===== src/rtl/pixelmem_pkg.sv =====
// Shared types and default sizes for the pixel memory controller.
package pixelmem_pkg;

    localparam int PIXELMEM_ADDR_W = 9;
    localparam int PIXELMEM_DATA_W = 2;
    localparam int PIXELMEM_DEPTH  = 512;

    typedef enum logic [1:0] {
        OP_WRITE  = 2'b00,
        OP_SETPTR = 2'b01,
        OP_FILL   = 2'b10,
        OP_NOP    = 2'b11
    } host_op_t;

    typedef enum logic {
        ST_IDLE = 1'b0,
        ST_FILL = 1'b1
    } state_t;

endpackage


===== src/rtl/pixelmem_ram.sv =====
// Simple dual-port pixel RAM: synchronous write, registered read that returns
// zero for addresses beyond DEPTH. Contents are never reset.
module pixelmem_ram #(
    parameter int ADDR_W = 9,
    parameter int DATA_W = 2,
    parameter int DEPTH  = 512
) (
    input  logic              clk,
    input  logic              reset,
    input  logic              we,
    input  logic [ADDR_W-1:0] waddr,
    input  logic [DATA_W-1:0] wdata,
    input  logic [ADDR_W-1:0] raddr,
    output logic [DATA_W-1:0] rdata
);

    localparam logic [ADDR_W:0] DEPTH_EXT = (ADDR_W+1)'(DEPTH);

    logic [DATA_W-1:0] mem [DEPTH];
    logic [DATA_W-1:0] rd_data_p1;

    always_ff @(posedge clk) begin
        if (we) begin
            mem[waddr] <= wdata;
        end
    end

    // read stage: same-address write in this cycle is seen one cycle later
    always_ff @(posedge clk or posedge reset) begin
        if (reset) begin
            rd_data_p1 <= '0;
        end else if ({1'b0, raddr} < DEPTH_EXT) begin
            rd_data_p1 <= mem[raddr];
        end else begin
            rd_data_p1 <= '0;
        end
    end

    assign rdata = rd_data_p1;

endmodule


===== src/rtl/pixelmem_ctrl.sv =====
// Pixel memory with host write controller (WRITE / SETPTR / FILL commands).
// Optional: PIXELMEM_CLEAR_ON_RESET_EN starts a zero fill when reset releases.
module pixelmem_ctrl
    import pixelmem_pkg::*;
#(
    parameter int ADDR_W = PIXELMEM_ADDR_W,
    parameter int DATA_W = PIXELMEM_DATA_W,
    parameter int DEPTH  = PIXELMEM_DEPTH
) (
    input  logic              clk,
    input  logic              reset,
    input  logic [ADDR_W-1:0] pixelmem_address,
    output logic [DATA_W-1:0] pixelmem_data,
    input  logic              host_valid,
    output logic              host_ready,
    input  logic [1:0]        host_op,
    input  logic [ADDR_W-1:0] host_data,
    output logic              busy,
    output logic [ADDR_W-1:0] wr_ptr,
    output logic              err
);

    localparam logic [ADDR_W-1:0] LAST      = ADDR_W'(DEPTH - 1);
    localparam logic [ADDR_W:0]   DEPTH_EXT = (ADDR_W+1)'(DEPTH);

`ifdef PIXELMEM_CLEAR_ON_RESET_EN
    localparam state_t RST_STATE = ST_FILL;
    localparam logic   RST_READY = 1'b0;
    localparam logic   RST_BUSY  = 1'b1;
`else
    localparam state_t RST_STATE = ST_IDLE;
    localparam logic   RST_READY = 1'b1;
    localparam logic   RST_BUSY  = 1'b0;
`endif

    function automatic logic [ADDR_W-1:0] wrap_inc(input logic [ADDR_W-1:0] a);
        return (a == LAST) ? '0 : a + 1'b1;
    endfunction

    state_t            state;
    host_op_t          op;
    logic              xfer;
    logic [ADDR_W-1:0] fill_addr;
    logic [DATA_W-1:0] fill_val;
    logic              ram_we;
    logic [ADDR_W-1:0] ram_waddr;
    logic [DATA_W-1:0] ram_wdata;

    assign op   = host_op_t'(host_op);
    assign xfer = host_valid && host_ready;

    // fill owns the write port; host writes only land while idle
    always_comb begin
        ram_we    = 1'b0;
        ram_waddr = wr_ptr;
        ram_wdata = host_data[DATA_W-1:0];
        if (state == ST_FILL) begin
            ram_we    = 1'b1;
            ram_waddr = fill_addr;
            ram_wdata = fill_val;
        end else if (xfer && op == OP_WRITE) begin
            ram_we = 1'b1;
        end
    end

    always_ff @(posedge clk or posedge reset) begin
        if (reset) begin
            state      <= RST_STATE;
            host_ready <= RST_READY;
            busy       <= RST_BUSY;
            wr_ptr     <= '0;
            fill_addr  <= '0;
            fill_val   <= '0;
            err        <= 1'b0;
        end else begin
            case (state)
                ST_IDLE: begin
                    if (xfer) begin
                        case (op)
                            OP_WRITE: wr_ptr <= wrap_inc(wr_ptr);
                            OP_SETPTR: begin
                                if ({1'b0, host_data} < DEPTH_EXT) begin
                                    wr_ptr <= host_data;
                                end else begin
                                    err <= 1'b1;
                                end
                            end
                            OP_FILL: begin
                                fill_val   <= host_data[DATA_W-1:0];
                                fill_addr  <= '0;
                                state      <= ST_FILL;
                                host_ready <= 1'b0;
                                busy       <= 1'b1;
                            end
                            default: ;
                        endcase
                    end
                end
                ST_FILL: begin
                    if (fill_addr == LAST) begin
                        state      <= ST_IDLE;
                        host_ready <= 1'b1;
                        busy       <= 1'b0;
                        wr_ptr     <= '0;
                        fill_addr  <= '0;
                    end else begin
                        fill_addr <= wrap_inc(fill_addr);
                    end
                end
                default: state <= ST_IDLE;
            endcase
        end
    end

    pixelmem_ram #(
        .ADDR_W (ADDR_W),
        .DATA_W (DATA_W),
        .DEPTH  (DEPTH)
    ) u_ram (
        .clk   (clk),
        .reset (reset),
        .we    (ram_we),
        .waddr (ram_waddr),
        .wdata (ram_wdata),
        .raddr (pixelmem_address),
        .rdata (pixelmem_data)
    );

endmodule


===== config.mk =====
export PLATFORM = asap7
export DESIGN_NAME = pixelmem_ctrl
export DESIGN_NICKNAME = d
export VERILOG_FILES = /design/src/rtl/pixelmem_pkg.sv /design/src/rtl/pixelmem_ram.sv /design/src/rtl/pixelmem_ctrl.sv
export SDC_FILE = /design/constraint.sdc
export NUM_CORES = 1
export LEC_CHECK = 0
export ABC_CLOCK_PERIOD_IN_PS = 292
export BUFFER_PORTS_ARGS = -buffer_cell BUFx2_ASAP7_75t_R
export CAP_MARGIN = 30
export CORE_MARGIN = 3
export CORE_UTILIZATION = 35
export CORNER = BC
export CTS_CLUSTER_DIAMETER = 25
export DETAILED_ROUTE_END_ITERATION = 10
export PLACE_DENSITY = 0.53
export SLEW_MARGIN = 25
export SYNTH_ARGS = -nofsm -noshare
export SYNTH_HDL_FRONTEND = slang
export SYNTH_SLANG_ARGS = --single-unit

===== constraint.sdc =====
# times in ps, capacitances in fF
create_clock -name clk -period 292 [get_ports clk]
set_input_delay 58.4 -clock clk [delete_from_list [all_inputs] [get_ports clk]]
set_output_delay 58.4 -clock clk [all_outputs]
set_load 5 [all_outputs]

==> impl_metrics.sql <==
INSERT INTO impl_metrics (metric_group, metric, value, unit) VALUES
('status', 'outcome', 'finished clean', ''),
('die', 'die_width', '52.1', 'µm'),
('clock_network', 'clock_tree.buffer_depth', '3', ''),
('hold_path', 'hold_path.class', 'input pin to asynchronous set/reset pin', ''),
('detailed_routing', 'drtAntennaViolNets', '0', ''),
('sta', 'part_of_the_cycle_the_worst_path_needs', '98.8', '%'),
('sta', 'final_max_slew_viol_count', '0', ''),
('synth', 'ys.flop_type', 'DFFHQNx1_ASAP7_75t_R', ''),
('sta', 'hold-worst-slack', '18.3', 'ps'),
('clock_network', 'worstSkewPairLatency', '83', 'ps'),
('detailed_routing', 'drt_pass1_iterations', '4', ''),
('synth', 'synth_cell_type_count', '39', ''),
('pwr', 'power.leakage', '539', 'nW'),
('cells_and_area', 'syn2layout_area_growth', '8.59', '%'),
('grt', 'pin_count_of_the_biggest_net_entering_global_routing', '60', ''),
('cells_and_area', 'final_area', '808', 'µm²'),
('synth', 'yosysTopAreaCell', 'DFFHQNx1_ASAP7_75t_R', ''),
('grt', 'grt-ovfl-total', '0', ''),
('sta', 'maxSlewHeadroom', '52.5', '%'),
('place', 'placement.io_buffers', '35', ''),
('cells_and_area', 'layout.cells.most_common_list', '1087 x AO21x1_ASAP7_75t_R, 1024 x DFFHQNx1_ASAP7_75t_R, 889 x NOR2x1_ASAP7_75t_R, 572 x AND2x2_ASAP7_75t_R, 478 x NAND2x1_ASAP7_75t_R', ''),
('place', 'placed_cell_area', '776', 'µm²'),
('grt', 'gr-usage-m2', '22.3', '%'),
('synth', 'synth.top_cells.by_area', 'DFFHQNx1_ASAP7_75t_R 40%, AO21x1_ASAP7_75t_R 13%, NOR2x1_ASAP7_75t_R 10%', ''),
('synth', 'synthesis.instances', '5848', ''),
('grt', 'globalRoutem4Util', '1.62', '%'),
('die', 'initial_core_util', '35.4', '%'),
('place', 'globalplace.congestion', '0.583', ''),
('clock_network', 'clock-root-buffer', 'BUFx16f_ASAP7_75t_R', ''),
('clock_network', 'cts_post_setup_buffers_inserted', '0', ''),
('synth', 'yosys_warnings', '1', ''),
('sta', 'max_clock_freq', '3470', 'MHz'),
('detailed_routing', 'detail_route.drc_violations', '0', ''),
('setup_path', 'critPathKind', 'input pin to flip-flop', ''),
('setup_path', 'timing.critical_path.from_type', 'input pin', ''),
('sta', 'hold_violations', '0', ''),
('die', 'placeableCoreArea', '0.00210', 'mm²'),
('cells_and_area', 'final_net_count', '6011', ''),
('grt', 'global_route_wire_length_before_repair', '29.2', 'mm'),
('detailed_routing', 'detailedRoute.firstIterationViolations', '1188', ''),
('cells_and_area', 'inserted_diodes', '0', ''),
('synth', 'ys_seq_area_share', '41.4', '%'),
('die', 'dieArea', '0.00271', 'mm²'),
('clock_network', 'cts_tree', 'done', ''),
('setup_path', 'crit_fanout', '32', ''),
('detailed_routing', 'route.vias.total', '52900', ''),
('grt', 'first_global_vias', '45500', ''),
('clock_network', 'tritoncts.num_buffers', '57', ''),
('grt', 'global_route.peak_usage_layer', 'M2', ''),
('cells_and_area', 'layout.cells.most_common', 'AO21x1_ASAP7_75t_R', ''),
('pwr', 'final_total_pwr', '18.9', 'mW'),
('synth', 'post_synth_instance_area', '744', 'µm²'),
('pwr', 'p_per_area', '23400', 'mW/mm²'),
('run', 'max_cap_violations', '0', ''),
('die', 'fp-row-count', '169', ''),
('die', 'design.portCount', '37', ''),
('detailed_routing', 'drt-vias-per-instance', '8.20', ''),
('sta', 'setup_repair_after_global_routing_missed_its_margin', 'yes', ''),
('cells_and_area', 'final_layout_size_suffix_gt1_share', '30.3', '%'),
('synth', 'ys_async_sr_fraction', '2.38', '%'),
('die', 'chipHeight', '52.1', 'µm'),
('grt', 'track_usage', '8.70', '%'),
('setup_path', 'required', '362', 'ps'),
('place', 'detailed_place_hpwl', '14.1', 'mm'),
('clock_network', 'htree_levels', '2', ''),
('clock_network', 'path_clk_slew', '15', 'ps'),
('sta', 'max_slew.worst_pin.slew', '152', 'ps'),
('synth', 'synthDominantCellAreaShare', '40.1', '%'),
('sta', 'finalWorstPathRequiredPeriod', '288', 'ps'),
('setup_path', 'cp.arrival', '359', 'ps'),
('synth', 'postSynthAreaPerCell', '0.127', 'µm²'),
('sta', 'setup_viol_count_final', '0', ''),
('setup_path', 'cp-end-kind', 'flip-flop', ''),
('clock_network', 'cts_num_sinks', '1049', ''),
('detailed_routing', 'detail_route.wl_per_cell', '3.19', 'µm'),
('synth', 'postSynthRegisterBits', '1049', ''),
('pwr', 'ir_drop', '9.75', 'mV'),
('sta', 'final.setup_skew', '10.2', 'ps'),
('detailed_routing', 'wirelength', '20.6', 'mm'),
('grt', 'globalRoutem3Util', '17.4', '%');
## layer usage
| metal | vias up | wire (µm) |
|---|---|---|
| M1 | 19900 | - |
| M2 | 30300 | 9010 |
| M3 | 2499 | 9710 |
| M4 | 153 | 1620 |
| M5 | 0 | 232 |
| M6 | 0 | 0 |
| M7 | - | 0 |
## worst max-delay path, stage by stage
cell	delay, ps
BUFx6f_ASAP7_75t_R	11
AND2x2_ASAP7_75t_R	46
BUFx6f_ASAP7_75t_R	24
OA211x2_ASAP7_75t_R	42
OA33x2_ASAP7_75t_R	29
AO21x1_ASAP7_75t_R	21
OA211x2_ASAP7_75t_R	26
OR4x1_ASAP7_75t_R	31
AND3x2_ASAP7_75t_R	15
## cell type report
| cell class | instances | area (µm²) |
|---|---|---|
| tap | 423 | 12.3 |
| tie | 26 | 1.14 |
| clock buffer | 89 | 29.3 |
| inverter | 242 | 10.8 |
| timing repair buffer | 468 | 51.2 |
| multi-input combinational | 4144 | 394 |
| clock inverter | 13 | 1.37 |
| sequential | 1049 | 308 |
| fill | 9801 | 1290 |
## worst paths after layout
kind / from / end / slack, ps / cells after the start
hold / removal: reset / wr_ptr[5]$_DFFE_PP0P_ / 18 / 4
max in group asynchronous: reset / u_ram.rdata[1]$_DFF_PP0_ / 207 / 5
hold reg to reg: u_ram.mem[6][1]$_DFFE_PP_ / u_ram.mem[6][1]$_DFFE_PP_ / 36 / 1
setup / recovery: pixelmem_address[1] / u_ram.rdata[1]$_DFF_PP0_ / 4 / 9
min in group clk: host_data[7] / wr_ptr[7]$_DFFE_PP0P_ / 21 / 4
setup reg to reg: state$_DFF_PP0_ / u_ram.mem[485][0]$_DFFE_PP_ / 9 / 9
## cells in the mapped netlist, types with 2 or more instances
master,count
INVx3_ASAP7_75t_R,2
NOR2x1_ASAP7_75t_R,892
AO211x2_ASAP7_75t_R,2
INVx2_ASAP7_75t_R,2
XNOR2x2_ASAP7_75t_R,2
OR3x1_ASAP7_75t_R,30
NAND2x1_ASAP7_75t_R,480
AND2x2_ASAP7_75t_R,572
AND4x1_ASAP7_75t_R,4
OA211x2_ASAP7_75t_R,299
OA221x2_ASAP7_75t_R,13
OR2x2_ASAP7_75t_R,191
AO22x1_ASAP7_75t_R,8
DFFHQNx1_ASAP7_75t_R,1024
DFFASRHQNx1_ASAP7_75t_R,25
AO21x1_ASAP7_75t_R,1087
BUFx12f_ASAP7_75t_R,2
INVx1_ASAP7_75t_R,238
OAI22x1_ASAP7_75t_R,2
BUFx2_ASAP7_75t_R,354
OA21x2_ASAP7_75t_R,107
AO221x1_ASAP7_75t_R,33
OAI21x1_ASAP7_75t_R,112
BUFx3_ASAP7_75t_R,41
AO33x2_ASAP7_75t_R,27
AOI21x1_ASAP7_75t_R,14
BUFx4f_ASAP7_75t_R,5
OR5x1_ASAP7_75t_R,5
AO32x1_ASAP7_75t_R,15
OR4x1_ASAP7_75t_R,32
AND3x1_ASAP7_75t_R,98
AO222x2_ASAP7_75t_R,2
BUFx6f_ASAP7_75t_R,9
AOI211x1_ASAP7_75t_R,84
OA33x2_ASAP7_75t_R,31
## power by group
part,switching (mW),internal [mW],total [mW]
logic,3.15,2.54,5.69
clock network,2.04,2.99,5.03
registers,0.811,7.36,8.17
total,6.00,12.9,18.9
## registers in the layout (all words and copies together), names as in the netlist
register / cells
busy: 1
fill_addr: 9
fill_val: 2
host_ready: 1
state: 1
u_ram.mem: 1024
u_ram.rdata: 2
wr_ptr: 9
## cell families (layout without fill, tap and decap cells)
family | after synthesis | in the layout | synth area share, %
and+or+nand+nor | 2306 | 2306 | 27.2
AOI/OAI and AO/OA | 1836 | 1836 | 25.6
DFF | 1049 | 1049 | 41.4
buffers and inverters | 653 | 812 | 5.71
other | 2 | 26 | 0.0118
xor gates and xnor gates | 2 | 2 | 0.0431
## per-stage QoR
step	instances	util [%]	TNS, ps	setup WS (ps)
final	6454	38.4	0	3.56
after global routing	6454	38.4	-0.144	-0.144
after CTS	6454	38.4	0	6.70
after detailed placement	6334	36.9	-65.9	-33.2
after global placement	6334	36.9	-90.0	-48.2
after floorplan	5872	-	0	17.6
## what timing repair did
item | 4_1_cts | 5_1_grt
setup endpoints to repair | 0 | 9
gates resized for setup | 0 | 2
hold buffers | 18 | 0
endpoints found under the hold margin | 23 | 0
Power figures use the tool's default switching activity.
